### src/rtl/wb_periph_splitter.sv
// Wishbone splitter: fans the user-project port out to NUM_SLAVES peripheral windows,
// with a bus-timeout watchdog, error acks for unmapped windows, local CSRs and IRQ routing.
module wb_periph_splitter #(
    parameter int unsigned NUM_SLAVES = 4,
    parameter int unsigned TIMEOUT    = 255
) (
    input  logic                       wb_clk_i,
    input  logic                       wb_rst_n_i,
    input  logic                       wbs_stb_i,
    input  logic                       wbs_cyc_i,
    input  logic                       wbs_we_i,
    input  logic [3:0]                 wbs_sel_i,
    input  logic [31:0]                wbs_adr_i,
    input  logic [31:0]                wbs_dat_i,
    output logic                       wbs_ack_o,
    output logic [31:0]                wbs_dat_o,
    output logic [NUM_SLAVES-1:0]      s_stb_o,
    input  logic [NUM_SLAVES-1:0]      s_ack_i,
    input  logic [32*NUM_SLAVES-1:0]   s_dat_i,
    input  logic [NUM_SLAVES-1:0]      s_irq_i,
    output logic [2:0]                 user_irq
);

    localparam int unsigned CW        = $clog2(TIMEOUT + 1);
    localparam logic [3:0]  LOCAL_IDX = 4'hF;
    localparam logic [31:0] UNMAP_DAT = 32'hDEAD_BEEF;
    localparam logic [31:0] TOUT_DAT  = 32'hBADC_0FFE;

    typedef enum logic [2:0] {
        S_IDLE,
        S_WAIT,
        S_RESP,
        S_TOUT,
        S_DRAIN
    } state_e;

    state_e                  state_q;
    logic [CW-1:0]           cnt_q;
    logic                    abort_q;
    logic [31:0]             rdata_q;
    logic [15:0]             err_cnt_q;
    logic                    to_flag_q;
    logic [31:0]             last_err_q;
    logic [NUM_SLAVES-1:0]   mask_q;
    logic [2:0]              irq_q;

    logic [3:0]              idx;
    logic                    req;
    logic                    slave_hit;
    logic                    local_hit;
    logic                    bus_phase;
    logic                    resp_phase;
    logic                    sel_ack;
    logic [31:0]             sel_dat;
    logic                    fwd_ack;
    logic [31:0]             csr_rdata;
    logic                    csr_wr;
    logic [15:0]             err_cnt_inc;
    logic [CW-1:0]           cnt_inc;
    logic [2:0]              irq_d;

    assign idx         = wbs_adr_i[19:16];
    assign req         = wbs_stb_i & wbs_cyc_i;
    assign slave_hit   = (32'(idx) < NUM_SLAVES);
    assign local_hit   = (idx == LOCAL_IDX);
    assign bus_phase   = (state_q == S_IDLE) || (state_q == S_WAIT);
    assign resp_phase  = (state_q == S_RESP) || (state_q == S_TOUT);
    assign csr_wr      = wbs_we_i && (wbs_sel_i == 4'hF);
    assign err_cnt_inc = (err_cnt_q == 16'hFFFF) ? err_cnt_q : err_cnt_q + 16'd1;
    assign cnt_inc     = cnt_q + CW'(1);

    // Select the addressed slave's ack and read data
    always_comb begin
        sel_ack = 1'b0;
        sel_dat = '0;
        for (int i = 0; i < NUM_SLAVES; i++) begin
            if (idx == 4'(i)) begin
                sel_ack = s_ack_i[i];
                sel_dat = s_dat_i[32*i +: 32];
            end
        end
    end

    // Per-slave strobe: only while a slave access can be in flight and not aborted
    always_comb begin
        s_stb_o = '0;
        for (int i = 0; i < NUM_SLAVES; i++) begin
            s_stb_o[i] = wb_rst_n_i & bus_phase & ~abort_q & wbs_stb_i & (idx == 4'(i));
        end
    end

    assign fwd_ack   = bus_phase & req & slave_hit & sel_ack;
    assign wbs_ack_o = wb_rst_n_i & (fwd_ack | resp_phase);
    assign wbs_dat_o = resp_phase ? rdata_q : sel_dat;
    assign user_irq  = irq_q;

    // Local CSR read mux
    always_comb begin
        case (wbs_adr_i[3:2])
            2'd0:    csr_rdata = {15'd0, to_flag_q, err_cnt_q};
            2'd1:    csr_rdata = 32'(mask_q);
            2'd2:    csr_rdata = last_err_q;
            default: csr_rdata = '0;
        endcase
    end

    // Masked interrupts folded onto three lines by slave index modulo 3
    always_comb begin
        irq_d = '0;
        for (int i = 0; i < NUM_SLAVES; i++) begin
            irq_d[i % 3] = irq_d[i % 3] | (s_irq_i[i] & mask_q[i]);
        end
    end

    // Transaction FSM, watchdog, CSRs and registered IRQ outputs
    always_ff @(posedge wb_clk_i) begin
        if (!wb_rst_n_i) begin
            state_q    <= S_IDLE;
            cnt_q      <= '0;
            abort_q    <= 1'b0;
            rdata_q    <= '0;
            err_cnt_q  <= '0;
            to_flag_q  <= 1'b0;
            last_err_q <= '0;
            mask_q     <= '0;
            irq_q      <= '0;
        end else begin
            irq_q <= irq_d;
            case (state_q)
                S_IDLE: begin
                    cnt_q <= '0;
                    if (req) begin
                        if (slave_hit) begin
                            // A same-cycle slave ack completes the access here
                            if (!sel_ack) state_q <= S_WAIT;
                        end else if (local_hit) begin
                            rdata_q <= csr_rdata;
                            state_q <= S_RESP;
                            if (csr_wr) begin
                                case (wbs_adr_i[3:2])
                                    2'd0: begin
                                        err_cnt_q <= '0;
                                        to_flag_q <= 1'b0;
                                    end
                                    2'd1:    mask_q <= wbs_dat_i[NUM_SLAVES-1:0];
                                    default: ;
                                endcase
                            end
                        end else begin
                            rdata_q    <= UNMAP_DAT;
                            err_cnt_q  <= err_cnt_inc;
                            last_err_q <= wbs_adr_i;
                            state_q    <= S_RESP;
                        end
                    end
                end
                S_WAIT: begin
                    if (req && sel_ack) begin
                        state_q <= S_IDLE;
                    end else if (!req) begin
                        state_q <= S_IDLE;
                    end else if (cnt_inc == CW'(TIMEOUT)) begin
                        state_q    <= S_TOUT;
                        abort_q    <= 1'b1;
                        rdata_q    <= TOUT_DAT;
                        err_cnt_q  <= err_cnt_inc;
                        last_err_q <= wbs_adr_i;
                        to_flag_q  <= 1'b1;
                    end else begin
                        cnt_q <= cnt_inc;
                    end
                end
                S_RESP:  state_q <= S_IDLE;
                S_TOUT:  state_q <= S_DRAIN;
                S_DRAIN: begin
                    if (!wbs_stb_i) begin
                        state_q <= S_IDLE;
                        abort_q <= 1'b0;
                    end
                end
                default: state_q <= S_IDLE;
            endcase
        end
    end

endmodule

### config.mk
export PLATFORM = asap7
export DESIGN_NAME = wb_periph_splitter
export DESIGN_NICKNAME = d
export VERILOG_FILES = /design/src/rtl/wb_periph_splitter.sv
export SDC_FILE = /design/constraint.sdc
export NUM_CORES = 1
export LEC_CHECK = 0
export BUFFER_PORTS_ARGS = -buffer_cell BUFx2_ASAP7_75t_R
export CAP_MARGIN = 0
export CORE_MARGIN = 1.5
export CORE_UTILIZATION = 46
export CORNER = BC
export CTS_CLUSTER_DIAMETER = 10
export DETAILED_ROUTE_END_ITERATION = 10
export GPL_TIMING_DRIVEN = 0
export MAX_ROUTING_LAYER = M5
export PLACE_DENSITY = 0.73
export SYNTH_ARGS = -nofsm -noshare
export SYNTH_HDL_FRONTEND = slang
export SYNTH_SLANG_ARGS = --single-unit
### constraint.sdc
# times in ps, capacitances in fF
create_clock -name wb_clk_i -period 520 [get_ports wb_clk_i]
set_input_delay 156 -clock wb_clk_i [delete_from_list [all_inputs] [get_ports wb_clk_i]]
set_output_delay 156 -clock wb_clk_i [all_outputs]
set_load 2 [all_outputs]
Yosys cells after proc, flatten, opt, wreduce, memory -nomap -nowiden

Cells that the tools add are included.

Register bits: 100
Input port bits: 209
Output and inout port bits: 40
Word-level logic and storage cells: 134

Add/subtract/negate cells: 2
Magnitude comparators: 1
Equality and inequality tests: 28
Multiplexer cells: 57
Bitwise logic cells: 20
Reductions and logical operators: 17

Operator list:

| kind                                           | count |
|---|---|
| two-way mux 32 bit                             | 17 |
| two-way mux 16 bit                             | 9 |
| case mux 32 bit (2 select lines)               | 2 |
| case mux 32 bit (3 select lines)               | 1 |
| case mux 16 bit (2 select lines)               | 1 |
| two-way mux 8 bit                              | 3 |
| two-way mux 3 bit                              | 7 |
| != test 2 bit (second input constant)          | 9 |
| adder 16 x 1 -> 16 bit (second input constant) | 1 |
| AND 1 bit                                      | 16 |
| == test 16 bit (second input constant)         | 1 |
| case mux 8 bit (2 select lines)                | 1 |
| two-way mux 1 bit                              | 13 |
| case mux 3 bit (4 select lines)                | 1 |
| AND reduction 6 bit                            | 2 |
| AND reduction 9 bit                            | 1 |
| adder 8 x 1 -> 8 bit (second input constant)   | 1 |
| == test 4 x 2 -> 1 bit (second input constant) | 2 |
| == test 4 bit (second input constant)          | 2 |
| == test 8 bit (second input constant)          | 1 |
| AND reduction 4 bit                            | 2 |
| AND reduction 8 bit                            | 1 |
| AND reduction 7 bit                            | 1 |
| == test 3 x 2 -> 1 bit (second input constant) | 2 |
| other kinds (20)                               | 28 |

Logic depth before layout (Yosys ltp)

Gate-level depths: netlist of run 1.

Depth after elaboration: 9
Gate-level depth with buffers: 9
Mapped depth without buffers: 6

Worst setup path before layout of run 1

No wires, ideal clock.

Kind: input to output
Start: input wbs_adr_i[17]
End: output wbs_dat_o[10]
Arrival: 281.1 ps
Required time: 364.0 ps
Slack: 82.9 ps
Stages on the path: 6
Buffers on the path: 2
Cell sequence: BUFx2 > AND3x1 > BUFx2 > AO221x1 > AO221x1 > OA21x2

Word-level cells in the longest chain between the ends: 6
Elaborated cells between the ends (all ways): 9
Those cells by class: eq/ne: 3; mux: 5; reduce/logical: 1

Ends and longest elaborated chain:

| element                          | line | text |
|---|---|---|
| from (decl)                      | 13   | `input logic [31:0] wbs_adr_i,` |
| zero test 4 bit                  | 77   | `if (idx == 4'(i)) begin` |
| two-way mux 32 bit (3 in series) | 77   |  |
| two-way mux 32 bit *             | 77   |  |
| two-way mux 32 bit *             | 94   | `assign wbs_dat_o = resp_phase ? rdata_q : sel_dat;` |
| to (decl)                        | 16   | `output logic [31:0] wbs_dat_o,` |

Every way passes the cells marked *; elsewhere a longest branch is shown, timed or not.

Worst setup path after layout of run 1

Start: input wbs_adr_i[18]
End: output wbs_dat_o[14]

Same word-level chain as after synthesis.

==> impl_metrics.env, run 1 <==
export IMPL_run_status="complete, no violations"
export IMPL_whs_endpoint="err_cnt_q[10]$_SDFFE_PN0P_"
export IMPL_yosys_area_top_type="DFFHQNx1"
export IMPL_area_growth_pct=24.6
export IMPL_rr_endpoint="err_cnt_q[8]$_SDFFE_PN0P_"
export IMPL_reg2reg_depth=8
export IMPL_grt_pass1_wl_um=3860
export IMPL_dp_hpwl_um=2100
export IMPL_via_count=8012
export IMPL_first_iter_violations=327
export IMPL_ctsResizeCount=0
export IMPL_grt_pass1_vias=6989
export IMPL_cts_hold_buf=0
export IMPL_worstSkewPairLatency_ps=52
export IMPL_path_max_fanout=10
export IMPL_yosys_register_bits=100
export IMPL_final_cell_count_no_fill=1030
export IMPL_async_flop_share_pct=0
export IMPL_fmax_mhz=2070
export IMPL_worstHoldStart="err_cnt_q[10]$_SDFFE_PN0P_"
export IMPL_rsz0062_at_grt="no"
export IMPL_syn_instance_count=697
export IMPL_start_util_pct=47.1
export IMPL_fin_area_um2=109
export IMPL_coreArea_um2=186
export IMPL_dieArea_um2=282
export IMPL_synth_area_um2=87.6
export IMPL_finalSetupTns_ps=0
export IMPL_cts_root_buf="BUFx4"
export IMPL_synth_area_per_cell_um2=0.126
export IMPL_worstMarginPinSlew_ps=56.4
export IMPL_die_h_um=16.8
export IMPL_critPathBufInv=3
export IMPL_synthFlopType="DFFHQNx1"
export IMPL_slew_violations=0
export IMPL_fin_crit_ps=484
export IMPL_grt_use_m4_pct=4.29
export IMPL_vias_per_cell=7.78
export IMPL_ir_drop_mv=2.15
export IMPL_grt_use_total_pct=13.9
export IMPL_r2r_setup_slack_ps=256
export IMPL_wl_m2_um=997
export IMPL_yosys_warnings=1
export IMPL_place_congestion=0.640
export IMPL_final_setup_skew_ps=5.25
export IMPL_m3_usage_pct=18.9
export IMPL_synth_nets=906
export IMPL_drc=0
export IMPL_cts_sinks=100
export IMPL_path_cells="BUFx2 > NOR2x1 > AND3x1 > BUFx2 > AO221x1 > AO221x1 > OA21x2 > BUFx2"
export IMPL_hold_depth=1
export IMPL_io_buffer_count=217
export IMPL_dr_wl_m4_um=386
export IMPL_postRouteAntennaNets=0
export IMPL_io_pins=249
export IMPL_critPathSlowestCell="AND3x1"
export IMPL_grt_start_max_net_pins=17
export IMPL_drive_gt1_share_pct=51.1
export IMPL_p_per_area_nw_per_um2=6550
export IMPL_clockBufferDepth=2
export IMPL_critPathMaxStageDelay_ps=27
export IMPL_arrival_ps=328
export IMPL_reg2reg_from="cnt_q[3]$_SDFFE_PN0P_"
export IMPL_drt_first_pass_iters=4
export IMPL_post_route_period_util_pct=93.0
export IMPL_p_leak_nw=68.0
export IMPL_synth_area_leaders="DFFHQNx1 33%, OA211x2 12%, AO221x1 11%"
export IMPL_m2_usage_pct=25.7
export IMPL_wl_per_cell_um=2.53
export IMPL_final_nets=1134
export IMPL_crit_path_frequent_cell="BUFx2"
export IMPL_min_path_type="flip-flop to flip-flop"
export IMPL_max_cap_violations=0
export IMPL_relSlewSlack_pct=82.4
export IMPL_worstPathRequired_ps=364
export IMPL_ys_types=30
export IMPL_place_ws_ps=39.1
export IMPL_dp_cells=1014
export IMPL_htreeDepth=3
export IMPL_setup_ws_ps=36.3
export IMPL_setup_violations=0
export IMPL_crit_path_start_kind="primary input"
export IMPL_hold_violations=0
export IMPL_cp_top_family="compound AO/OA/AOI/OAI gates"
export IMPL_n_antenna_cell=0
export IMPL_crit_path_end_kind="output port"
export IMPL_numCtsBuffers=9
export IMPL_die_x_um=16.8
export IMPL_gr_total_overflow=0
export IMPL_post_cts_setup_buffers=0
export IMPL_power_mw=0.714
export IMPL_tritoncts="done"
export IMPL_worstSetupPathType="primary input to output port"
export IMPL_clk_pin_slew_worst_paths_ps=21
export IMPL_ys_seq_area_share_pct=33.3
export IMPL_wl_m3_um=1110
export IMPL_totalWireLength_um=2610
export IMPL_top_usage_layer="M2"
export IMPL_place_area_um2=106
export IMPL_synth_top_area_share_pct=33.3
export IMPL_rows=50
-- worst max path at each step --
| stage | endpoint | slack [ps] | cells after the start | start |
|---|---|---|---|---|
| 2_1_floorplan | wbs_dat_o[10] | 83 | 6 | wbs_adr_i[17] |
| 3_3_place_gp | wbs_dat_o[14] | 40 | 8 | wbs_adr_i[18] |
| 3_5_place_dp | wbs_dat_o[14] | 39 | 8 | wbs_adr_i[18] |
| 4_1_cts | wbs_dat_o[14] | 39 | 8 | wbs_adr_i[18] |
| 5_1_grt | wbs_dat_o[14] | 33 | 8 | wbs_adr_i[18] |
| 6_report | wbs_dat_o[14] | 36 | 8 | wbs_adr_i[18] |
-- report_power, final --
group | switching, mW | internal [mW]
logic | 0.0710 | 0.0858
clock network | 0.103 | 0.140
registers | 0.00875 | 0.306
total | 0.182 | 0.532
-- flip-flops by register name (all words and copies together), names as in the netlist --
signal / cells
state_q: 3
mask_q: 4
err_cnt_q: 16
user_irq: 3
last_err_q: 32
cnt_q: 8
abort_q: 1
to_flag_q: 1
rdata_q: 32
-- cell families (layout without fill, tap and decap cells) --
kind of cell | count (synthesis) | in the layout | synth area share [%]
flops | 100 | 100 | 33.3
compound gates | 279 | 279 | 38.6
buf+inv | 140 | 373 | 9.34
simple gates | 178 | 178 | 18.7
-- worst reg2reg max path, stage delays in order, from the launching register on --
cell and delay (ps):
DFFHQNx1 48, OR4x1 32, OR5x1 34, BUFx3 18, AO21x2 24, AOI21x1 27
BUFx2 33, AND4x1 27, OA21x2 15
-- synth_stat cells (12+ instances only) --
master	instances
AO21x1	23
AND3x1	18
AO32x1	12
AND2x2	24
OR3x1	24
NAND2x1	62
OA21x2	49
DFFHQNx1	100
BUFx2	52
OA211x2	90
OAI21x1	15
AO221x1	65
INVx1	79
OR2x2	14
-- stage by stage --
step	hold WS, ps	utilization, %
floorplan	38.7	-
global placement	40.2	57.2
detailed placement	40.5	57.2
CTS	41.0	58.7
finish	40.7	58.7
global route	43.3	58.7
-- cells in the final DEF (no fill, tap or decap), drive strengths merged --
cell	count
NAND3	2
OR2	14
INV	80
AND4	9
AO32	12
OR5	3
AO221	65
DFFHQN	100
AO21	26
OA211	90
BUF	293
AO211	1
OAI22	4
AND3	18
AOI211	10
NOR3	3
OR3	24
NOR2	6
OAI21	15
AND2	24
OA21	49
AO22	1
NAND2	62
OR4	9
AOI21	6
AND5	4
-- area by class of cell --
type / count / area, µm²
flip-flops and latches: 100 / 29.2
multi-input cells: 457 / 50.2
plain buffers: 61 / 4.72
clock buffers: 15 / 2.65
inverters: 79 / 3.46
well taps: 100 / 2.92
repair buffers: 217 / 15.8
fillers: 1054 / 76.8
clock inverters: 1 / 0.117
-- metal layers --
metal	part of all wire [%]	vias up
M5	4.5	0
M1	-	3053
M6	0	0
M3	42	652
M2	38	4198
M4	15	109
M7	0	-
No activity file was read; power rests on OpenSTA's default activity.
==> run 2: changes to the inputs <==
--- a/config.mk
+++ b/config.mk
@@ -7,14 +7,15 @@
 export LEC_CHECK = 0
 export BUFFER_PORTS_ARGS = -buffer_cell BUFx2_ASAP7_75t_R
 export CAP_MARGIN = 0
+export CELL_PAD_IN_SITES_DETAIL_PLACEMENT = 1
+export CELL_PAD_IN_SITES_GLOBAL_PLACEMENT = 2
 export CORE_MARGIN = 1.5
-export CORE_UTILIZATION = 46
+export CORE_UTILIZATION = 34
 export CORNER = BC
 export CTS_CLUSTER_DIAMETER = 10
 export DETAILED_ROUTE_END_ITERATION = 10
 export GPL_TIMING_DRIVEN = 0
-export MAX_ROUTING_LAYER = M5
-export PLACE_DENSITY = 0.73
+export PLACE_DENSITY = 0.86
 export SYNTH_ARGS = -nofsm -noshare
 export SYNTH_HDL_FRONTEND = slang
 export SYNTH_SLANG_ARGS = --single-unit
==> impl_metrics.env, run 2 (synthesis gave the netlist of run 1 again) <==
export IMPL_run_status="complete, no violations"
export IMPL_tritoncts="done"
export IMPL_drc=0
export IMPL_cts_hold_buf=0
export IMPL_start_util_pct=35.0
export IMPL_gr_total_overflow=0
export IMPL_clockBufferDepth=2
export IMPL_worstMarginPinSlew_ps=57.2
export IMPL_post_cts_setup_buffers=0
export IMPL_fmax_mhz=2060
export IMPL_final_cell_count_no_fill=1045
export IMPL_final_nets=1134
export IMPL_top_regs="last_err_q: 32 flops, rdata_q: 32 flops, err_cnt_q: 16 flops"
export IMPL_totalWireLength_um=2920
export IMPL_grt_start_max_net_pins=17
export IMPL_grt_pass1_wl_um=4270
export IMPL_post_route_period_util_pct=93.5
export IMPL_setup_violations=0
export IMPL_cts_root_buf="BUFx4"
export IMPL_drt_first_pass_iters=6
export IMPL_slew_violations=0
export IMPL_dp_hpwl_um=2340
export IMPL_wl_m3_um=1210
export IMPL_worstHoldStart="err_cnt_q[10]$_SDFFE_PN0P_"
export IMPL_min_path_type="flip-flop to flip-flop"
export IMPL_cts_sinks=100
export IMPL_mostFrequentLayoutCell="BUFx2"
export IMPL_crit_path_start_kind="primary input"
export IMPL_first_iter_violations=353
export IMPL_area_growth_pct=23.6
export IMPL_final_setup_skew_ps=4.52
export IMPL_die_x_um=19.0
export IMPL_place_congestion=0.559
export IMPL_grt_use_total_pct=9.31
export IMPL_drive_gt1_share_pct=51.0
export IMPL_wl_m2_um=1240
export IMPL_worstPathRequired_ps=364
export IMPL_via_count=8021
export IMPL_grt_pass1_vias=7224
export IMPL_max_cap_violations=0
export IMPL_arrival_ps=330
export IMPL_die_h_um=19.0
export IMPL_fin_crit_ps=486
export IMPL_htreeDepth=3
export IMPL_n_antenna_cell=0
export IMPL_postRouteAntennaNets=0
export IMPL_crit_path_end_kind="output port"
export IMPL_coreArea_um2=250
export IMPL_clk_pin_slew_worst_paths_ps=23
export IMPL_startpoint="wbs_adr_i[18]"
export IMPL_worstSkewPairLatency_ps=52
export IMPL_path_max_fanout=10
export IMPL_dp_cells=1030
export IMPL_p_leak_nw=66.6
export IMPL_dr_wl_m4_um=328
export IMPL_vias_per_cell=7.68
export IMPL_wl_per_cell_um=2.80
export IMPL_final_cell_mix="269 x BUFx2, 100 x DFFHQNx1, 90 x OA211x2"
export IMPL_io_pins=249
export IMPL_rsz0062_at_grt="no"
export IMPL_ctsResizeCount=0
export IMPL_io_buffer_count=217
export IMPL_relSlewSlack_pct=82.1
export IMPL_finalSetupTns_ps=0
export IMPL_reg2reg_from="cnt_q[3]$_SDFFE_PN0P_"
export IMPL_rows=58
export IMPL_hold_violations=0
export IMPL_dieArea_um2=363
export IMPL_worstSetupPathType="primary input to output port"
export IMPL_numCtsBuffers=9
export IMPL_ir_drop_mv=1.83
export IMPL_p_per_area_nw_per_um2=5840
==> run 2: final timing paths <==
path / to / slack [ps] / depth (start not counted)
min: err_cnt_q[10]$_SDFFE_PN0P_ / 40 / 1
max: wbs_dat_o[13] / 34 / 8
min reg2reg: err_cnt_q[10]$_SDFFE_PN0P_ / 40 / 1
max reg2reg: err_cnt_q[8]$_SDFFE_PN0P_ / 253 / 8
==> run 2: layout make-up <==
class                           instances  area [µm²]
Buffer                                 61        4.72
Clock buffer                           10        1.04
Clock inverter                          5       0.452
Fill cell                            1664         142
Inverter                               79        3.46
Multi-Input combinational cell        457        50.2
Sequential cell                       100        29.2
Tap cell                              116        3.38
Timing Repair Buffer                  217        15.8
==> run 2: routing by layer <==
metal	vias to the layer above	share of wire, %	track usage [%]
M7	-	0	0
M6	0	0	0
M5	0	5.1	3.38
M4	109	11	3.07
M3	527	41	16.1
M2	4333	42	23.4
M1	3052	-	-
==> run 2: critical path, cell delays in order <==
cell     delay [ps]
BUFx2            16
NOR2x1           21
AND3x1           28
BUFx2            27
AO221x1          24
AO221x1          24
OA21x2           14
BUFx2            15
==> run 2: power breakdown <==
group	total, mW	switching (mW)	internal (mW)	leakage [nW]
logic	0.158	0.0722	0.0858	49.2
clock network	0.159	0.106	0.0532	1.11
registers	0.315	0.00891	0.306	16.4
==> run 2: stage by stage <==
| stage | hold WS (ps) | utilization, % | setup slack [ps] | power (mW) | cell area, µm² |
|---|---|---|---|---|---|
| 2_1_floorplan | 38.7 | - | 82.9 | 0.428 | 87.6 |
| 3_3_place_gp | 40.2 | 42.7 | 35.2 | 0.484 | 107 |
| 3_5_place_dp | 40.4 | 42.7 | 36.0 | 0.485 | 107 |
| 4_1_cts | 40.8 | 43.3 | 36.2 | 0.634 | 108 |
| 5_1_grt | 42.7 | 43.3 | 29.2 | 0.650 | 108 |
| 6_report | 40.4 | 43.3 | 33.9 | 0.632 | 108 |
==> run 3: changes to the inputs <==
--- a/config.mk
+++ b/config.mk
@@ -5,17 +5,19 @@
 export SDC_FILE = /design/constraint.sdc
 export NUM_CORES = 1
 export LEC_CHECK = 0
+export ABC_CLOCK_PERIOD_IN_PS = 500
 export BUFFER_PORTS_ARGS = -buffer_cell BUFx2_ASAP7_75t_R
 export CAP_MARGIN = 0
 export CELL_PAD_IN_SITES_DETAIL_PLACEMENT = 1
 export CELL_PAD_IN_SITES_GLOBAL_PLACEMENT = 2
 export CORE_MARGIN = 1.5
-export CORE_UTILIZATION = 34
+export CORE_UTILIZATION = 31
 export CORNER = BC
+export CTS_BUF_LIST = BUFx4_ASAP7_75t_R BUFx8_ASAP7_75t_R BUFx16f_ASAP7_75t_R
 export CTS_CLUSTER_DIAMETER = 10
 export DETAILED_ROUTE_END_ITERATION = 10
 export GPL_TIMING_DRIVEN = 0
-export PLACE_DENSITY = 0.86
+export PLACE_DENSITY = 0.8
 export SYNTH_ARGS = -nofsm -noshare
 export SYNTH_HDL_FRONTEND = slang
 export SYNTH_SLANG_ARGS = --single-unit
==> constraint.sdc (replaced) <==
# times in ps, capacitances in fF
create_clock -name wb_clk_i -period 500 [get_ports wb_clk_i]
set_input_delay 150 -clock wb_clk_i [delete_from_list [all_inputs] [get_ports wb_clk_i]]
set_output_delay 150 -clock wb_clk_i [all_outputs]
set_load 2 [all_outputs]
==> impl_metrics.env, run 3 (synthesis gave the netlist of run 1 again) <==
export IMPL_p_seq_share_pct=47.0
export IMPL_fmax_mhz=2120
export IMPL_htreeDepth=3
export IMPL_post_cts_setup_buffers=0
export IMPL_postRouteAntennaNets=0
export IMPL_worstPathRequired_ps=350
export IMPL_cts_root_buf="BUFx4"
export IMPL_switchingPower_mw=0.199
export IMPL_p_leak_nw=67.3
export IMPL_max_cap_violations=0
export IMPL_slew_violations=0
export IMPL_min_path_type="flip-flop to flip-flop"
export IMPL_worstSkewPairLatency_ps=52
export IMPL_run_status="complete, no violations"
export IMPL_vias_per_cell=7.72
export IMPL_place_congestion=0.577
export IMPL_numCtsBuffers=9
export IMPL_ctsResizeCount=0
export IMPL_crit_path_end_kind="output port"
export IMPL_grt_start_max_net_pins=18
export IMPL_clockPowerShare_pct=29.3
export IMPL_rows=61
export IMPL_die_h_um=19.8
export IMPL_grt_pass1_vias=7310
export IMPL_worstMarginPinSlew_ps=55.9
export IMPL_nFillCells=1787
export IMPL_critPathSlowestCell="AND3x1"
export IMPL_grt_pass1_wl_um=4300
export IMPL_io_pins=249
export IMPL_area_growth_pct=24.7
export IMPL_fin_crit_ps=472
export IMPL_final_cell_mix="269 x BUFx2, 100 x DFFHQNx1, 90 x OA211x2"
export IMPL_via_count=8124
export IMPL_relSlewSlack_pct=82.5
export IMPL_path_cells="BUFx2 > NOR2x1 > AND3x1 > BUFx2 > AO221x1 > AO221x1 > OA21x2 > BUFx2"
export IMPL_first_iter_violations=309
export IMPL_crit_path_start_kind="primary input"
export IMPL_dp_hpwl_um=2400
export IMPL_wl_per_cell_um=2.83
export IMPL_power_mw=0.697
export IMPL_arrival_ps=322
export IMPL_critPathMaxStageDelay_ps=27
export IMPL_cts_hold_buf=0
export IMPL_start_util_pct=31.7
export IMPL_path_max_fanout=10
export IMPL_power_switching_fraction_pct=28.5
export IMPL_dieArea_um2=392
export IMPL_mostFrequentLayoutCell="BUFx2"
export IMPL_drt_first_pass_iters=4
export IMPL_n_antenna_cell=0
export IMPL_io_buffer_count=217
export IMPL_clockBufferDepth=2
export IMPL_drive_gt1_share_pct=51.1
export IMPL_comb_power_share_pct=23.7
export IMPL_cp_top_family="compound AO/OA/AOI/OAI gates"
export IMPL_final_nets=1134
export IMPL_p_per_area_nw_per_um2=6380
export IMPL_intPower_mw=0.498
export IMPL_ir_drop_mv=2.09
export IMPL_dp_cells=1036
export IMPL_post_route_period_util_pct=94.4
export IMPL_die_x_um=19.8
export IMPL_coreArea_um2=277
export IMPL_totalWireLength_um=2970
export IMPL_grt_use_total_pct=8.80
export IMPL_rsz0062_at_grt="no"
export IMPL_gr_total_overflow=0
export IMPL_cts_sinks=100
export IMPL_setup_violations=0
export IMPL_final_cell_count_no_fill=1052
export IMPL_hold_violations=0
export IMPL_clk_pin_slew_worst_paths_ps=22
export IMPL_final_setup_skew_ps=4.72
export IMPL_worstSetupPathType="primary input to output port"
export IMPL_top_regs="last_err_q: 32 flops, rdata_q: 32 flops, err_cnt_q: 16 flops"
export IMPL_crit_path_frequent_cell="BUFx2"
export IMPL_finalSetupTns_ps=0
export IMPL_tritoncts="done"
export IMPL_drc=0
export IMPL_critPathBufInv=3
==> run 3: power by group through the flow <==
stage / combinational (mW) / clock (mW) / sequential [mW]
after global placement: 0.165 / 0 / 0.340
after global routing: 0.173 / 0.214 / 0.329
final: 0.165 / 0.204 / 0.328
after CTS: 0.166 / 0.207 / 0.328
after detailed placement: 0.165 / 0 / 0.340
after floorplan: 0.107 / 0 / 0.338
==> run 3: final timing paths <==
check,startpoint,to,slack (ps),cells past startpoint
max,wbs_adr_i[18],wbs_dat_o[8],28,8
min,rdata_q[25]$_SDFFE_PN0P_,rdata_q[25]$_SDFFE_PN0P_,41,1
max reg2reg,cnt_q[3]$_SDFFE_PN0P_,last_err_q[31]$_SDFFE_PN0P_,234,9
min reg2reg,rdata_q[25]$_SDFFE_PN0P_,rdata_q[25]$_SDFFE_PN0P_,41,1
==> run 3: per-stage QoR <==
| stage | util, % | setup slack [ps] | area (µm²) | hold slack [ps] |
|---|---|---|---|---|
| after floorplan | - | 74.9 | 87.6 | 38.7 |
| after global placement | 38.7 | 28.7 | 107 | 40.2 |
| after detailed placement | 38.7 | 28.3 | 107 | 40.3 |
| after CTS | 39.5 | 27.6 | 109 | 41.0 |
| after global routing | 39.5 | 20.2 | 109 | 43.2 |
| final | 39.5 | 28.1 | 109 | 41.0 |
==> run 3: per-layer routing <==
| metal | GRT usage [%] | share of wire, % | wire, µm |
|---|---|---|---|
| M2 | 22.3 | 43 | 1270 |
| M3 | 15.2 | 41 | 1210 |
| M4 | 2.59 | 11 | 319 |
| M5 | 3.41 | 5.6 | 165 |
| M6 | 0 | 0 | 0 |
| M7 | 0 | 0 | 0 |
==> run 3: worst register-to-register path: cells and delay by family, from the launching register on <==
kind / cells / stage delay (ps)
buffers and inverters: 3 / 67
AOI/OAI and AO/OA: 3 / 63
DFF: 1 / 48
and+or+nand+nor: 3 / 80
==> run 3: cell type report <==
type | instances | area, µm² | area share (%)
plain buffers | 61 | 4.72 | 4.32
flip-flops and latches | 100 | 29.2 | 26.7
clock inverters | 4 | 0.627 | 0.574
well taps | 122 | 3.56 | 3.26
multi-input cells | 457 | 50.2 | 46.0
clock buffers | 12 | 1.66 | 1.52
inverters | 79 | 3.46 | 3.16
repair buffers | 217 | 15.8 | 14.5
